### src/rtl/mux_arb_pkg.sv
// Shared types and constants for the 8-way round-robin mux arbiter.
package mux_arb_pkg;

  // Arbiter FSM states
  typedef enum logic {
    IDLE  = 1'b0,
    GRANT = 1'b1
  } state_t;

  localparam int NREQ             = 8;
  localparam int SEL_W            = 3;
  localparam int HOLD_MAX_DEFAULT = 4;

  // One-hot decode of a requester index into a grant vector
  function automatic logic [NREQ-1:0] onehot(input logic [SEL_W-1:0] idx);
    onehot = {{(NREQ-1){1'b0}}, 1'b1} << idx;
  endfunction

endpackage

### src/rtl/rr_pick8.sv
// Combinational round-robin picker: first asserted request searching
// ptr, ptr+1, ... ptr+7 with wrap modulo 8.
module rr_pick8
  import mux_arb_pkg::*;
(
  input  logic [NREQ-1:0]  req,
  input  logic [SEL_W-1:0] ptr,
  output logic [SEL_W-1:0] winner,
  output logic             any
);

  logic [SEL_W-1:0] idx_s;

  // Scan from the farthest candidate back to ptr so the nearest hit wins
  always_comb begin
    winner = ptr;
    idx_s  = ptr;
    for (int k = NREQ - 1; k >= 0; k--) begin
      idx_s = ptr + SEL_W'(k);
      if (req[idx_s]) begin
        winner = idx_s;
      end else begin
        winner = winner;
      end
    end
  end

  // Any request pending at all
  always_comb begin
    any = |req;
  end

endmodule

### src/rtl/mux8_arbiter.sv
// Round-robin controller driving the select pins of a shared 8:1 x 4-bit
// word mux. Holds a grant for at most HOLD_MAX accepted beats, then rotates.
module mux8_arbiter
  import mux_arb_pkg::*;
#(
  parameter int HOLD_MAX = HOLD_MAX_DEFAULT
) (
  input  logic            clock,
  input  logic            reset,
  input  logic [NREQ-1:0] req,
  input  logic            ready,
  output logic            s2,
  output logic            s1,
  output logic            s0,
  output logic [NREQ-1:0] gnt,
  output logic            valid,
  output logic            busy
);

  localparam logic [3:0] BEAT_LAST = 4'(HOLD_MAX - 1);

  state_t           state_r;
  logic [SEL_W-1:0] ptr_r;
  logic [SEL_W-1:0] sel_r;
  logic [3:0]       beat_cnt_r;
  logic [NREQ-1:0]  gnt_r;
  logic             busy_r;

  logic [SEL_W-1:0] winner_s;
  logic             any_s;
  logic             owner_req_s;

  rr_pick8 u_pick (
    .req    (req),
    .ptr    (ptr_r),
    .winner (winner_s),
    .any    (any_s)
  );

  // Live request of the current (or last) winner
  always_comb begin
    owner_req_s = req[sel_r];
  end

  // Word is valid only while granted and the owner still requests
  always_comb begin
    valid = busy_r & owner_req_s;
  end

  // Select pins come straight from the registered winner
  always_comb begin
    {s2, s1, s0} = sel_r;
    gnt          = gnt_r;
    busy         = busy_r;
  end

  // Arbiter FSM: arbitration, beat counting, release and priority rotation
  always_ff @(posedge clock) begin
    if (reset) begin
      state_r    <= IDLE;
      ptr_r      <= 3'd0;
      sel_r      <= 3'd0;
      beat_cnt_r <= 4'd0;
      gnt_r      <= 8'd0;
      busy_r     <= 1'b0;
    end else begin
      case (state_r)
        IDLE: begin
          if (any_s) begin
            state_r    <= GRANT;
            sel_r      <= winner_s;
            gnt_r      <= onehot(winner_s);
            beat_cnt_r <= 4'd0;
            busy_r     <= 1'b1;
          end else begin
            state_r    <= IDLE;
          end
        end
        GRANT: begin
          if (!owner_req_s) begin
            // Release wins over a simultaneous accept: no beat counted
            state_r <= IDLE;
            ptr_r   <= sel_r + 3'd1;
            gnt_r   <= 8'd0;
            busy_r  <= 1'b0;
          end else if (ready) begin
            if (beat_cnt_r == BEAT_LAST) begin
              state_r <= IDLE;
              ptr_r   <= sel_r + 3'd1;
              gnt_r   <= 8'd0;
              busy_r  <= 1'b0;
            end else begin
              beat_cnt_r <= beat_cnt_r + 4'd1;
            end
          end else begin
            // Stalled by downstream: hold everything
            state_r <= GRANT;
          end
        end
        default: begin
          state_r <= IDLE;
          gnt_r   <= 8'd0;
          busy_r  <= 1'b0;
        end
      endcase
    end
  end

endmodule

### config.mk
export PLATFORM = asap7
export DESIGN_NAME = mux8_arbiter
export DESIGN_NICKNAME = d
export VERILOG_FILES = /design/src/rtl/mux_arb_pkg.sv /design/src/rtl/rr_pick8.sv /design/src/rtl/mux8_arbiter.sv
export SDC_FILE = /design/constraint.sdc
export NUM_CORES = 1
export LEC_CHECK = 0
export ABC_CLOCK_PERIOD_IN_PS = 455
export BUFFER_PORTS_ARGS = -buffer_cell BUFx2_ASAP7_75t_R
export CAP_MARGIN = 20
export CELL_PAD_IN_SITES_DETAIL_PLACEMENT = 1
export CELL_PAD_IN_SITES_GLOBAL_PLACEMENT = 1
export CORE_ASPECT_RATIO = 1.25
export CORE_MARGIN = 1
export CORE_UTILIZATION = 47
export CORNER = TC
export CTS_CLUSTER_SIZE = 16
export DETAILED_ROUTE_END_ITERATION = 6
export PLACE_DENSITY = 0.85
export RECOVER_POWER = 25
export REMOVE_ABC_BUFFERS = 1
export SETUP_SLACK_MARGIN = 20.0
export SLEW_MARGIN = 40
export SYNTH_ARGS = -nofsm -noshare
export SYNTH_HDL_FRONTEND = slang
export SYNTH_SLANG_ARGS = --single-unit
### constraint.sdc
# times in ps, capacitances in fF
create_clock -name clock -period 455 [get_ports clock]
set_input_delay 45.5 -clock clock [delete_from_list [all_inputs] [get_ports clock]]
set_output_delay 45.5 -clock clock [all_outputs]
set_load 1 [all_outputs]
==> results.md, run 1 <==
Job:
- The count of maximum capacitance violations is 0.

Critical path:
- The cell family contributing the most delay on the critical path is simple AND/OR/NAND/NOR gates.
- The nature of the critical path startpoint is a flop.
- The start-to-end type of the worst setup path is reg2reg.
- The peak fanout along the critical path is 21.
- The maximum cell stage delay along the critical path is approximately 70 ps.
- At the worst endpoint, the required time is between 400 and 500 ps.
- The worst setup path is captured at a flop.
- The number of cell instances on the worst register-to-register path is 9.
- The largest individual stage delay along the critical path comes from the cell DFFHQNx1_ASAP7_75t_R.
- Traced cell by cell, the critical path runs through BUFx3, NOR2x2, XNOR2x2, OR3x2, AND2x2, NAND3x1, AND4x2, AND5x2, AO21x2.
- The arrival time of data at the critical path endpoint is roughly 440 ps.
- The instance count on the critical path is 9.
- The count of buffering cells on the critical path with inverters included is 1.

Cells and area:
- The number of antenna diodes in the final layout is 0.
- For this run, the share of the core covered by cells in the final layout is 0.524.
- Relative to the synthesized area, the layout overhead comes to 9.35%.
- The share of post-route cells with drive strength above 1 is 0.422.
- The fill cell total of the finished layout is 469.
- At the end of the flow, the number of nets in the layout was 282.

Synthesis:
- The flip-flop and latch count after synthesis is 20.
- In this run, distinct cell masters in the synthesized netlist total 39.
- The most used flip-flop cell after synthesis is DFFHQNx1_ASAP7_75t_R.
- The number of instances in the synthesized netlist is ~250.
- For this run, the number of Yosys warnings is 1.
- The synthesized netlist occupies a cell area of just over 30 um2.
- In the synthesized netlist the async set-or-reset flop fraction comes to 0.
- The portion of the post-synthesis area used by sequential elements is 0.192.
- The per-instance average area after synthesis is about 0.12 um2.

Routing:
- In the final routing, the length of wire on M2 measures approximately 230 um.
- The detailed router placed between 2,000 and 2,500 vias in this run.
- The length of the first detailed-routing pass in iterations is 3.
- Detailed routing placed a total of between 20 and 30 um of wire on M4.
- After detailed routing, the average wire length per cell comes to between 1.5 and 2 um.
- The DRC violation count after routing is 0.
- Detailed routing placed a total of approximately 340 um of wire on M3.
- The number of antenna-violating nets in the routed design is 0.
- The routed via count divided by cell count is around 6.9.
- The initial detailed-routing violation count is a little under 50.
- Summed over all layers, the routed wires come to ~620 um.

STA:
- Dividing the final minimum period by the clock period gives 0.897.
- After layout, the worst setup slack is ~47 ps.
- The final hold violation count is 0.
- The maximum clock frequency is about 2500 MHz.
- The setup-violating endpoint count in the final report is 0.
- The largest clock skew in the final design is just under 6 ps.
- The final sum of negative setup slack is 0 ps.
- The transition time at the pin with the least slew margin is 96.5 ps.
- The final number of max-transition violations is 0.
- The clock period minus worst slack is 408 ps.
- The worst pin sits at a relative slew slack of 0.699.
- Setup repair after global routing left no endpoint under its margin.

Clocking:
- The number of gates resized after CTS was 0.
- TritonCTS built the clock tree.
- The cell sitting at the root of the clock tree is a BUFx2_ASAP7_75t_R.
- The number of H-tree branching levels is 1.
- In this run, CTS created clock tree buffers numbering 3.
- After clock tree synthesis, the clock-pin slew on the worst setup and hold paths is about 38 ps.
- The worst-skew pair later-pin latency is 49 ps.
- After clock tree synthesis, the setup repair step added 0 buffers.
- The number of sinks handled by clock tree synthesis is 20.
- The number of buffers inserted for hold repair after clock tree synthesis is 0.
- The maximum buffer depth of the clock tree is 2.

Pwr:
- Dividing total power by cell area gives a power density of 16,500 nW/um2.
- The worst-case IR drop observed on VDD is about 2.7 mV.
- The overall power is between 0.5 and 0.6 mW.
- The static leakage is between 20 and 30 nW.

Floorplan:
- The top-level I/O count is 24.
- The area of the core region is 63.5 um2.
- The height of the die is approximately 11 um.
- The die area is 101 um2.
- The total number of placement rows is 33.
- Measured along the x axis, the die boundary spans around 9 um.
- The initial core utilization is 0.479.

Worst hold path:
- The min-delay analysis places its worst path in the category in2reg.
- The worst hold path cell count is 2.

Status:
- The flow ran to the end, and the final reports show no timing, DRC or antenna violations.

Place:
- OpenSTA, run right after detailed placement, puts the worst setup slack at roughly 54 ps.
- The final RePlAce weighted congestion is between 0.5 and 0.6.
- The count of buffers added on input and output ports is 23.
- The half-perimeter wire length after placement is 506 um.

Global route:
- In the global route stage, overall resource usage came out at 0.0739.
- After global routing the overflow that remains totals 0.
- The via count of the first global-routing pass is around 2,200.
- Entering global routing, the biggest net connects 37 pins.
- The first global-routing pass estimated just under 1 mm of wire.
layout make-up:
type | instances | area [um2] | area share
multi-input cells | 189 | 21.8 | 0.655
flip-flops and latches | 20 | 5.83 | 0.175
repair buffers | 27 | 2.08 | 0.0627
well taps | 66 | 1.92 | 0.0578
inverters | 30 | 1.34 | 0.0403
clock buffers | 3 | 0.219 | 0.00657
clock inverters | 1 | 0.0729 | 0.00219
where the power goes:
part,total [mW],internal (mW),leakage [nW],switching [mW]
Sequential,0.0955,0.0788,4.45,0.0167
Clock,0.0247,0.00777,0.281,0.0169
Combinational,0.428,0.198,21.4,0.230
cell families (layout without fill, tap and decap cells):
family,count (synthesis),after routing,share of synthesized area
AND/OR/NAND/NOR,99,99,0.327
AO/OA/AOI/OAI,82,82,0.347
XOR/XNOR,8,8,0.0422
flip-flops,20,20,0.192
buffers and inverters,44,61,0.0920
routing by layer:
metal	part of all wire	track usage
M7	0	0
M5	0.019	0.0203
M4	0.045	0.00915
M3	0.56	0.177
M2	0.38	0.146
M6	0	0
cell usage after synthesis (all sizes together) (5+ instances only):
master	number	area share
INV	30	0.044
NOR3	5	0.026
NOR2	13	0.039
NAND2	23	0.068
OAI21	5	0.019
AND2	13	0.037
AO211	6	0.046
DFFHQN	20	0.19
AO21	18	0.055
XNOR2	6	0.032
OR3	18	0.053
AND4	8	0.027
AOI211	7	0.040
BUF	14	0.048
OA211	29	0.11
stage by stage:
step / std cells / hold slack [ps] / cell area [um2]
2_1_floorplan: 239 / 41.2 / 29.0
3_3_place_gp: 332 / 68.5 / 33.0
5_1_grt: 336 / 6.53 / 33.3
6_report: 336 / 8.90 / 33.3
3_5_place_dp: 332 / 68.6 / 33.0
4_1_cts: 336 / 8.52 / 33.3
placed cells by master, fill, tap and decap left out, types with 2 or more instances in the layout:
cell type / instances
OR5x1_ASAP7_75t_R: 2
AO21x2_ASAP7_75t_R: 6
AO32x1_ASAP7_75t_R: 4
BUFx2_ASAP7_75t_R: 26
BUFx3_ASAP7_75t_R: 3
OR4x1_ASAP7_75t_R: 3
INVx1_ASAP7_75t_R: 28
AO33x2_ASAP7_75t_R: 2
OA21x2_ASAP7_75t_R: 3
AND4x1_ASAP7_75t_R: 7
NAND2x1_ASAP7_75t_R: 22
XNOR2x2_ASAP7_75t_R: 6
NAND3x1_ASAP7_75t_R: 4
NOR3x1_ASAP7_75t_R: 5
AND3x1_ASAP7_75t_R: 4
OR3x2_ASAP7_75t_R: 3
AO211x2_ASAP7_75t_R: 6
DFFHQNx1_ASAP7_75t_R: 20
NOR2x1_ASAP7_75t_R: 12
OA31x2_ASAP7_75t_R: 2
OR2x2_ASAP7_75t_R: 4
AO221x1_ASAP7_75t_R: 2
AOI21x1_ASAP7_75t_R: 2
INVx2_ASAP7_75t_R: 2
AO21x1_ASAP7_75t_R: 12
OAI21x1_ASAP7_75t_R: 5
OR3x1_ASAP7_75t_R: 15
OA211x2_ASAP7_75t_R: 29
XOR2x2_ASAP7_75t_R: 2
AOI211x1_ASAP7_75t_R: 7
AND2x2_ASAP7_75t_R: 13
registers in the layout, summed over array words and instances (netlist names):
signal	flops
gnt	8
busy	1
state_r	1
ptr_r	3
beat_cnt_r	4
sel_r	3
path summary, 6_finish.rpt:
kind	slack (ps)	endpoint	startpoint
max	47	gnt[3]	ptr_r[1]
min	9	beat_cnt_r[2]	reset
max reg2reg	47	gnt[3]	ptr_r[1]
min reg2reg	70	beat_cnt_r[3]	beat_cnt_r[3]
worst register-to-register path, stage delays in order (launching register included):
cell	delay [ps]
DFFHQNx1_ASAP7_75t_R	70
BUFx3_ASAP7_75t_R	44
NOR2x2_ASAP7_75t_R	30
XNOR2x2_ASAP7_75t_R	42
OR3x2_ASAP7_75t_R	42
AND2x2_ASAP7_75t_R	35
NAND3x1_ASAP7_75t_R	19
AND4x2_ASAP7_75t_R	47
AND5x2_ASAP7_75t_R	45
AO21x2_ASAP7_75t_R	22
(Power assumes the default switching activity.)
==> run 2, diff against run 1 <==
--- a/config.mk
+++ b/config.mk
@@ -16,7 +16,7 @@
 export CORNER = TC
 export CTS_CLUSTER_SIZE = 16
 export DETAILED_ROUTE_END_ITERATION = 6
-export PLACE_DENSITY = 0.85
+export PLACE_DENSITY = 0.88
 export RECOVER_POWER = 25
 export REMOVE_ABC_BUFFERS = 1
 export SETUP_SLACK_MARGIN = 20.0
==> results.md, run 2 (same netlist as run 1, synthesis figures left out) <==
Clocking:
- The number of buffers inserted for hold repair after clock tree synthesis is 0 (unchanged).
- The post-CTS repair timing setup buffer count is 0 (unchanged).
- The maximum buffer depth of the clock tree is 2 (unchanged).
- The TritonCTS clock tree is done.
- The number of H-tree branching levels is 1 (unchanged).
- The number of buffers created by CTS was 3 (unchanged).
- The number of sinks handled by clock tree synthesis is 20 (unchanged).
- The worst-skew pair later-pin latency was 50 ps (about the same).
- The clock tree root buffer cell is BUFx2_ASAP7_75t_R.
- The number of instances resized during post-cts repair is 0 (unchanged).
- The clock-pin transition on the worst setup and hold timing paths was 42 ps (+4 ps).

Pwr:
- The worst supply voltage drop on vdd is 3.16 mV (+17%).
- The overall power is 0.553 mW (+0.86%).
- The areal power density over the cells is 16,600 nW/um2 (+0.60%).
- The clock power share is 0.046 (about the same).
- The static leakage is 26.3 nW (+0.61%).
- The power share of the combinational group is 0.785 (+0.004).
- The internal power is 0.286 mW (+0.37%).
- The switching component of the power is 0.267 mW (+1.4%).
- The fraction of power spent switching nets is 0.483 (+0.00252).
- The part of the power in registers was 0.168 (-0.006).

Global route:
- The pin count of the biggest net entering global routing is 28 (-24%).
- The wire length of the first global-routing pass is 1.04 mm (+5.1%).
- The overall routing resource usage came to 0.0760 (+0.00214).
- The via count of the first global-routing pass came to 2,307 (+4.8%).
- The overflow left after global routing is 0 (unchanged).

STA:
- The portion of the clock cycle consumed by the worst path in the final layout came to 0.878 (-0.0194).
- Setup repair after global routing left no endpoint under its margin.
- The largest clock skew in the final design is 7.21 ps (+1.35 ps).
- The tightest hold margin is 7.62 ps (-1.27 ps).
- The final sum of negative setup slack is 0 ps (unchanged).
- The transition time at the pin with the least slew margin is 94.4 ps (-2.11 ps).
- The final hold violation count is 0 (unchanged).
- The final number of max-transition violations is 0 (unchanged).
- The max-slew headroom at the worst pin is 0.705 (+0.00659).
- The final worst-path setup slack was 55.7 ps (+8.81 ps).
- The maximum clock frequency was 2500 MHz (+2.2%).
- The setup-violating endpoint count in the final report is 0 (unchanged).
- The clock period minus worst slack is 399 ps (-8.81 ps).

Critical path:
- The peak fanout along the critical path came to 16 (-24%).
- The endpoint required time on the critical path came to 491 ps (about the same).
- The setup slack of the worst register-to-register path is 56 ps (+9 ps).
- The slowest stage of the critical path is the DFFHQNx1_ASAP7_75t_R cell.
- Traced cell by cell, the critical path runs through BUFx3, NOR2x2, XNOR2x2, OR3x2, AND2x2, NAND3x1, AND4x2, AND5x2, AO21x2.
- The nature of the critical path startpoint is a flop.
- The start-to-end type of the worst setup path is reg2reg.
- The startpoint of the most critical register-to-register path is ptr_r[1].
- The arrival time of data at the critical path endpoint is 435 ps (-9 ps).
- The origin of the worst setup path is ptr_r[1].
- The maximum cell stage delay along the critical path came to 69 ps (about the same).
- The cell family contributing the most delay on the critical path is simple AND/OR/NAND/NOR gates.
- The worst setup path is captured at a flop.
- The count of buffering cells on the critical path with inverters included is 1 (unchanged).

Place:
- The half-perimeter wire length after placement was 526 um (+3.9%).
- The standard cell area after detailed placement came to 33.1 um2 (+0.27%).
- The worst setup slack before clock tree synthesis came to 68.0 ps (+14.1 ps).
- The number of cells in the design after placement is 333 (+0.30%).
- The final RePlAce weighted congestion was 0.571 (+5.0%).
- The number of I/O port buffers is 23 (unchanged).

Cells and area:
- Leaving out fill and tap cells, the most frequent cell in the layout is OA211x2_ASAP7_75t_R.
- The fill cell total of the finished layout is 462 (-1.5%).
- In the layout the commonest cells are OA211x2_ASAP7_75t_R, INVx1_ASAP7_75t_R, BUFx2_ASAP7_75t_R, NAND2x1_ASAP7_75t_R, DFFHQNx1_ASAP7_75t_R.
- The count of placed standard cells in the final layout, fillers left out is 337 (+0.30%).
- The net count of the finished layout is 283 (+0.35%).
- The flip-flop count of the largest register, all copies and words added is 8 (unchanged).
- The signed area change from the synthesized netlist to the final layout is 9.63%.
- The number of antenna diodes is 0 (unchanged).
- The share of post-route cells with drive strength above 1 is 0.424 (+0.00213).
- The core occupancy in the finished layout is 0.525 (+0.00138).
- The final standard cell area without fillers is 33.4 um2 (+0.26%).

Floorplan:
- The initial core utilization is 0.479 (unchanged).
- The height of the die is 11.0 um (unchanged).
- The area of the core region came to 63.5 um2 (unchanged).
- The die area is 101 um2 (unchanged).
- The die boundary width came to 9.20 um (unchanged).
- The total number of placement rows came to 33 (unchanged).
- The top-level I/O count is 24 (unchanged).

Worst hold path:
- The tightest min-delay check is of the in2reg type.
- The worst hold path begins at reset.

Routing:
- The routed via count divided by cell count was 7.03 (+2.1%).
- The uppermost layer routed is M5.
- The total wire length after detailed routing is 633 um (+2.6%).
- The initial detailed-routing violation count is 75 (+53%).
- The sum of M3 wire segment lengths after detailed routing was 362 um (+5.2%).
- The wire length on M2 was 230 um (-0.86%).
- The number of antenna-violating nets in the routed design is 0 (unchanged).
- The length of the first detailed-routing pass in iterations is 4 (+1).
- The DRC violation count after routing is 0 (unchanged).
- The average detailed-routed wire length per instance is 1.88 um (+2.3%).
- The total vias in the final route is 2,368 (+2.4%).
- The detailed-routed wire length on M4 was 31 um (+11%).

Status:
- The run finished with clean final reports.

Job:
- The count of maximum capacitance violations came to 0 (unchanged).
-- run 2: changes by cell type in the layout (fill, tap and decap cells not counted) --
cell               previous run  this run
BUFx3_ASAP7_75t_R             3         4
-- run 2: per-layer routing --
metal  up-vias  GRT usage
M1         963          -
M2        1309      0.153
M3          87      0.184
M4           9    0.00796
M5           0     0.0166
M6           0          0
M7           -          0
-- run 2: path summary, 6_finish.rpt --
path | to | cells past startpoint
max | gnt[3] | 9
min | beat_cnt_r[2] | 2
max reg2reg | gnt[3] | 9
min reg2reg | beat_cnt_r[3] | 2
-- run 2: area by class of cell --
| cell class | count | area [um2] | area share |
|---|---|---|---|
| Tap cell | 66 | 1.92 | 0.0577 |
| Inverter | 30 | 1.34 | 0.0402 |
| Sequential cell | 20 | 5.83 | 0.175 |
| Multi-Input combinational cell | 189 | 21.8 | 0.653 |
| Timing Repair Buffer | 28 | 2.17 | 0.0651 |
| Clock inverter | 1 | 0.0729 | 0.00219 |
| Clock buffer | 3 | 0.219 | 0.00656 |
-- run 2: worst reg2reg max path: cells and delay by family, from the launching register on --
kind                   cells  stage delay [ps]
flip-flops                 1               69
AND/OR/NAND/NOR            6              215
XOR/XNOR                   1               41
buffers and inverters      1               39
AO/OA/AOI/OAI              1               22
-- run 2: power groups by stage --
| stage | Clock, mW | Combinational [mW] | Sequential [mW] |
|---|---|---|---|
| 6_report | 0.0255 | 0.434 | 0.0932 |
| 5_1_grt | 0.0268 | 0.453 | 0.0944 |
| 4_1_cts | 0.0254 | 0.434 | 0.0933 |
| 3_5_place_dp | 0 | 0.434 | 0.0959 |
| 3_3_place_gp | 0 | 0.429 | 0.0956 |
| 2_1_floorplan | 0 | 0.353 | 0.114 |
==> run 3, diff against run 2 <==
--- a/config.mk
+++ b/config.mk
@@ -12,7 +12,7 @@
 export CELL_PAD_IN_SITES_GLOBAL_PLACEMENT = 1
 export CORE_ASPECT_RATIO = 1.25
 export CORE_MARGIN = 1
-export CORE_UTILIZATION = 47
+export CORE_UTILIZATION = 46
 export CORNER = TC
 export CTS_CLUSTER_SIZE = 16
 export DETAILED_ROUTE_END_ITERATION = 6
@@ -23,4 +23,6 @@
 export SLEW_MARGIN = 40
 export SYNTH_ARGS = -nofsm -noshare
 export SYNTH_HDL_FRONTEND = slang
+export SYNTH_HIERARCHICAL = 1
+export SYNTH_MINIMUM_KEEP_SIZE = 0
 export SYNTH_SLANG_ARGS = --single-unit
==> results.md, run 3 <==
Critical path:
- The start-to-end type of the worst setup path is reg2reg.
- STA classifies the critical path endpoint as a flop.
- The endpoint required time on the critical path came to 488 ps (-3 ps).
- The peak fanout along the critical path is 12 (-4).
- The arrival time of data at the critical path endpoint was 460 ps (+25 ps).
- The nature of the critical path startpoint is a flop.

Worst hold path:
- In this run the worst hold path is classified as in2reg.

Routing:
- The wire length on M2 is 260 um (+13%).
- The average detailed-routed wire length per instance is 1.89 um (+0.55%).
- The total vias in the final route is 2,598 (+9.7%).
- The length of the first detailed-routing pass in iterations is 4 (unchanged).
- The number of antenna-violating nets in the routed design was 0 (unchanged).
- The sum of M3 wire segment lengths after detailed routing is 395 um (+9.1%).
- The total wire length after detailed routing came to 712 um (+12%).
- The DRC violation count after routing is 0 (unchanged).
- The initial detailed-routing violation count was 39 (-48%).
- The detailed-routed wire length on M4 was 49 um (+58%).
- The highest metal layer carrying signal wires in the routed design is M5.
- The routed via count divided by cell count came to 6.89 (-1.9%).

Clocking:
- TritonCTS built the clock tree.
- The number of buffers created by CTS was 3 (unchanged).
- The clock-pin transition on the worst setup and hold timing paths is 36 ps (-6 ps).
- The number of buffers inserted for hold repair after clock tree synthesis came to 0 (unchanged).
- The number of sinks handled by clock tree synthesis is 20 (unchanged).
- The number of H-tree branching levels was 1 (unchanged).
- The clock tree root buffer cell is BUFx2_ASAP7_75t_R.
- The maximum buffer depth of the clock tree came to 2 (unchanged).
- The worst-skew pair later-pin latency was 47 ps (-2 ps).

Floorplan:
- The initial core utilization was 0.480 (+0.00107).
- The total number of placement rows is 33 (unchanged).
- The top-level I/O count is 24 (unchanged).
- The height of the die is 11.2 um (+2.2%).
- The die area is 106 um2 (+4.4%).
- The area of the core region is 65.4 um2 (+3.0%).
- The die boundary width is 9.39 um (+2.1%).

Cells and area:
- The share of post-route cells with drive strength above 1 is 0.379 (-0.0449).
- The fill cell total of the finished layout is 520 (+13%).
- The sequential cell area is 5.83 um2 (unchanged).
- The number of antenna diodes is 0 (unchanged).
- The flip-flop count of the largest register, all copies and words added is 8 (unchanged).
- The count of placed standard cells in the final layout, fillers left out is 377 (+12%).
- The core occupancy in the finished layout is 0.536 (+0.0108).
- The signed area change from the synthesized netlist to the final layout is 11.6%.
- The most frequent standard cell in the layout excluding fill and tap cells is INVx1_ASAP7_75t_R.
- The final standard cell area without fillers is 35.1 um2 (+5.2%).
- The area of the multi-input gates is 22.1 um2 (+1.3%).
- The net count of the finished layout is 323 (+14%).
- In the layout the commonest cells are INVx1_ASAP7_75t_R, OR3x1_ASAP7_75t_R, BUFx2_ASAP7_75t_R, OA211x2_ASAP7_75t_R, NAND2x1_ASAP7_75t_R.

STA:
- The transition time at the pin with the least slew margin is 135 ps (+40.3 ps).
- Setup repair after global routing left no endpoint under its margin.
- The final hold violation count is 0 (unchanged).
- The final number of max-transition violations came to 0 (unchanged).
- The portion of the clock cycle consumed by the worst path in the final layout is 0.938 (+0.0600).
- The maximum clock frequency is 2340 MHz (-6.4%).
- The max-slew headroom at the worst pin is 0.579 (-0.126).
- The largest clock skew in the final design was 3.43 ps (-3.78 ps).
- The clock period minus worst slack is 427 ps (+27.3 ps).
- The setup-violating endpoint count in the final report is 0 (unchanged).
- The final worst-path setup slack is 28.4 ps (-27.3 ps).

Synthesis:
- The cell area after synthesis is 31.4 um2 (+3.3%).
- The flip-flop and latch count after synthesis was 20 (unchanged).
- The number of instances in the synthesized netlist came to 286 (+13%).
- The number of warnings printed during yosys synthesis is 33 (+32).
- The per-instance average area after synthesis was 0.110 um2 (-8.7%).
- By area the synthesized netlist is led by DFFHQNx1_ASAP7_75t_R, OA211x2_ASAP7_75t_R, OR3x1_ASAP7_75t_R, NAND2x1_ASAP7_75t_R, AOI21x1_ASAP7_75t_R.
- The fraction of post-synthesis cell area in the top cell type by area is 0.186 (-0.00605).
- The fraction of synthesis flops using an asynchronous set or reset pin is 0 (unchanged).
- The biggest area consumer among synthesized cells is DFFHQNx1_ASAP7_75t_R.
- The most used flip-flop cell after synthesis is DFFHQNx1_ASAP7_75t_R.
- The commonest cells after synthesis are INVx1_ASAP7_75t_R, OR3x1_ASAP7_75t_R, OA211x2_ASAP7_75t_R.
- The count of distinct cell types in the synthesized netlist came to 39 (unchanged).
- Among all cell types in the netlist, the one instantiated most often is INVx1_ASAP7_75t_R.
- The portion of the post-synthesis area used by sequential elements was 0.186 (-0.00605).

Global route:
- The overall routing resource usage came to 0.0816 (+0.00559).
- The overflow left after global routing is 0 (unchanged).
- The via count of the first global-routing pass came to 2,544 (+10%).
- The pin count of the biggest net entering global routing came to 20 (-29%).
- The wire length of the first global-routing pass was 1.14 mm (+9.7%).

Status:
- The run finished with clean final reports.

Place:
- The half-perimeter wire length after placement was 548 um (+4.1%).
- The number of cells in the design after placement is 365 (+9.6%).
- The worst setup slack before clock tree synthesis is 14.5 ps (-53.6 ps).
- The standard cell area after detailed placement is 33.9 um2 (+2.5%).
- The final RePlAce weighted congestion is 0.544 (-4.8%).
- The number of I/O port buffers is 23 (unchanged).

Pwr:
- The static leakage was 30.4 nW (+15%).
- The areal power density over the cells is 15,200 nW/um2 (-8.4%).
- The worst supply voltage drop on vdd is 3.77 mV (+19%).

Job:
- The count of maximum capacitance violations is 0 (unchanged).
-- run 3: power by group --
group	switching (mW)	internal [mW]	leakage, nW
logic	0.211	0.199	25.6
clock network	0.0169	0.0108	0.341
registers	0.0196	0.0754	4.45
total	0.248	0.285	30.4
-- run 3: layout make-up --
class	instances	area share
sequential	20	0.166
tap	66	0.0549
inverter	38	0.0520
multi-input combinational	211	0.629
timing repair buffer	38	0.0881
clock buffer	4	0.00956
-- run 3: metrics by stage --
| stage | hold slack, ps | total power [mW] | setup TNS [ps] |
|---|---|---|---|
| after global routing | 28.3 | 0.555 | 0 |
| after floorplan | 40.2 | 0.422 | -479 |
| final | 27.7 | 0.533 | 0 |
| after global placement | 65.1 | 0.478 | 0 |
| after detailed placement | 66.2 | 0.483 | 0 |
| after CTS | 28.5 | 0.520 | 0 |
-- run 3: logic make-up (layout without fill, tap and decap cells) --
| group | count (synthesis) | in the layout | share of synthesized area |
|---|---|---|---|
| flip-flops | 20 | 20 | 0.186 |
| XOR/XNOR | 6 | 6 | 0.0306 |
| buffers and inverters | 55 | 80 | 0.114 |
| AND/OR/NAND/NOR | 122 | 122 | 0.365 |
| AO/OA/AOI/OAI | 83 | 83 | 0.304 |
-- run 3: worst max-delay path, cell delays in order, from the launching register on --
cell                  delay, ps
DFFHQNx1_ASAP7_75t_R         62
INVx1_ASAP7_75t_R            20
BUFx3_ASAP7_75t_R            33
XNOR2x2_ASAP7_75t_R          43
OR3x1_ASAP7_75t_R            36
AND2x4_ASAP7_75t_R           25
OA211x2_ASAP7_75t_R          31
OR3x1_ASAP7_75t_R            29
OA211x2_ASAP7_75t_R          46
INVx2_ASAP7_75t_R            15
AND5x1_ASAP7_75t_R           43
NOR2x1_ASAP7_75t_R           16
AOI21x1_ASAP7_75t_R          12
-- run 3: final timing paths --
check,from,end,slack (ps),cells past startpoint
worst max-delay path,ptr_r[2],gnt[5],28,12
worst min-delay path,reset,gnt[3],28,2
worst max register to register,ptr_r[2],gnt[5],28,12
worst min register to register,gnt[7],gnt[7],65,2
-- run 3: routing by layer --
layer | vias to the layer above | GRT usage
M1 | 1058 | -
M2 | 1425 | 0.164
M3 | 109 | 0.195
M4 | 6 | 0.0148
M5 | 0 | 0.0146
M6 | 0 | 0
M7 | - | 0
-- run 3: what timing repair did --
item                                   4_1_cts  5_1_grt
setup buffers                                2        4
setup endpoints to repair                    5        7
endpoints found under the hold margin        0        0
gates resized for setup                      2        7
gates cloned                                 1        1
pin swaps                                    2        6
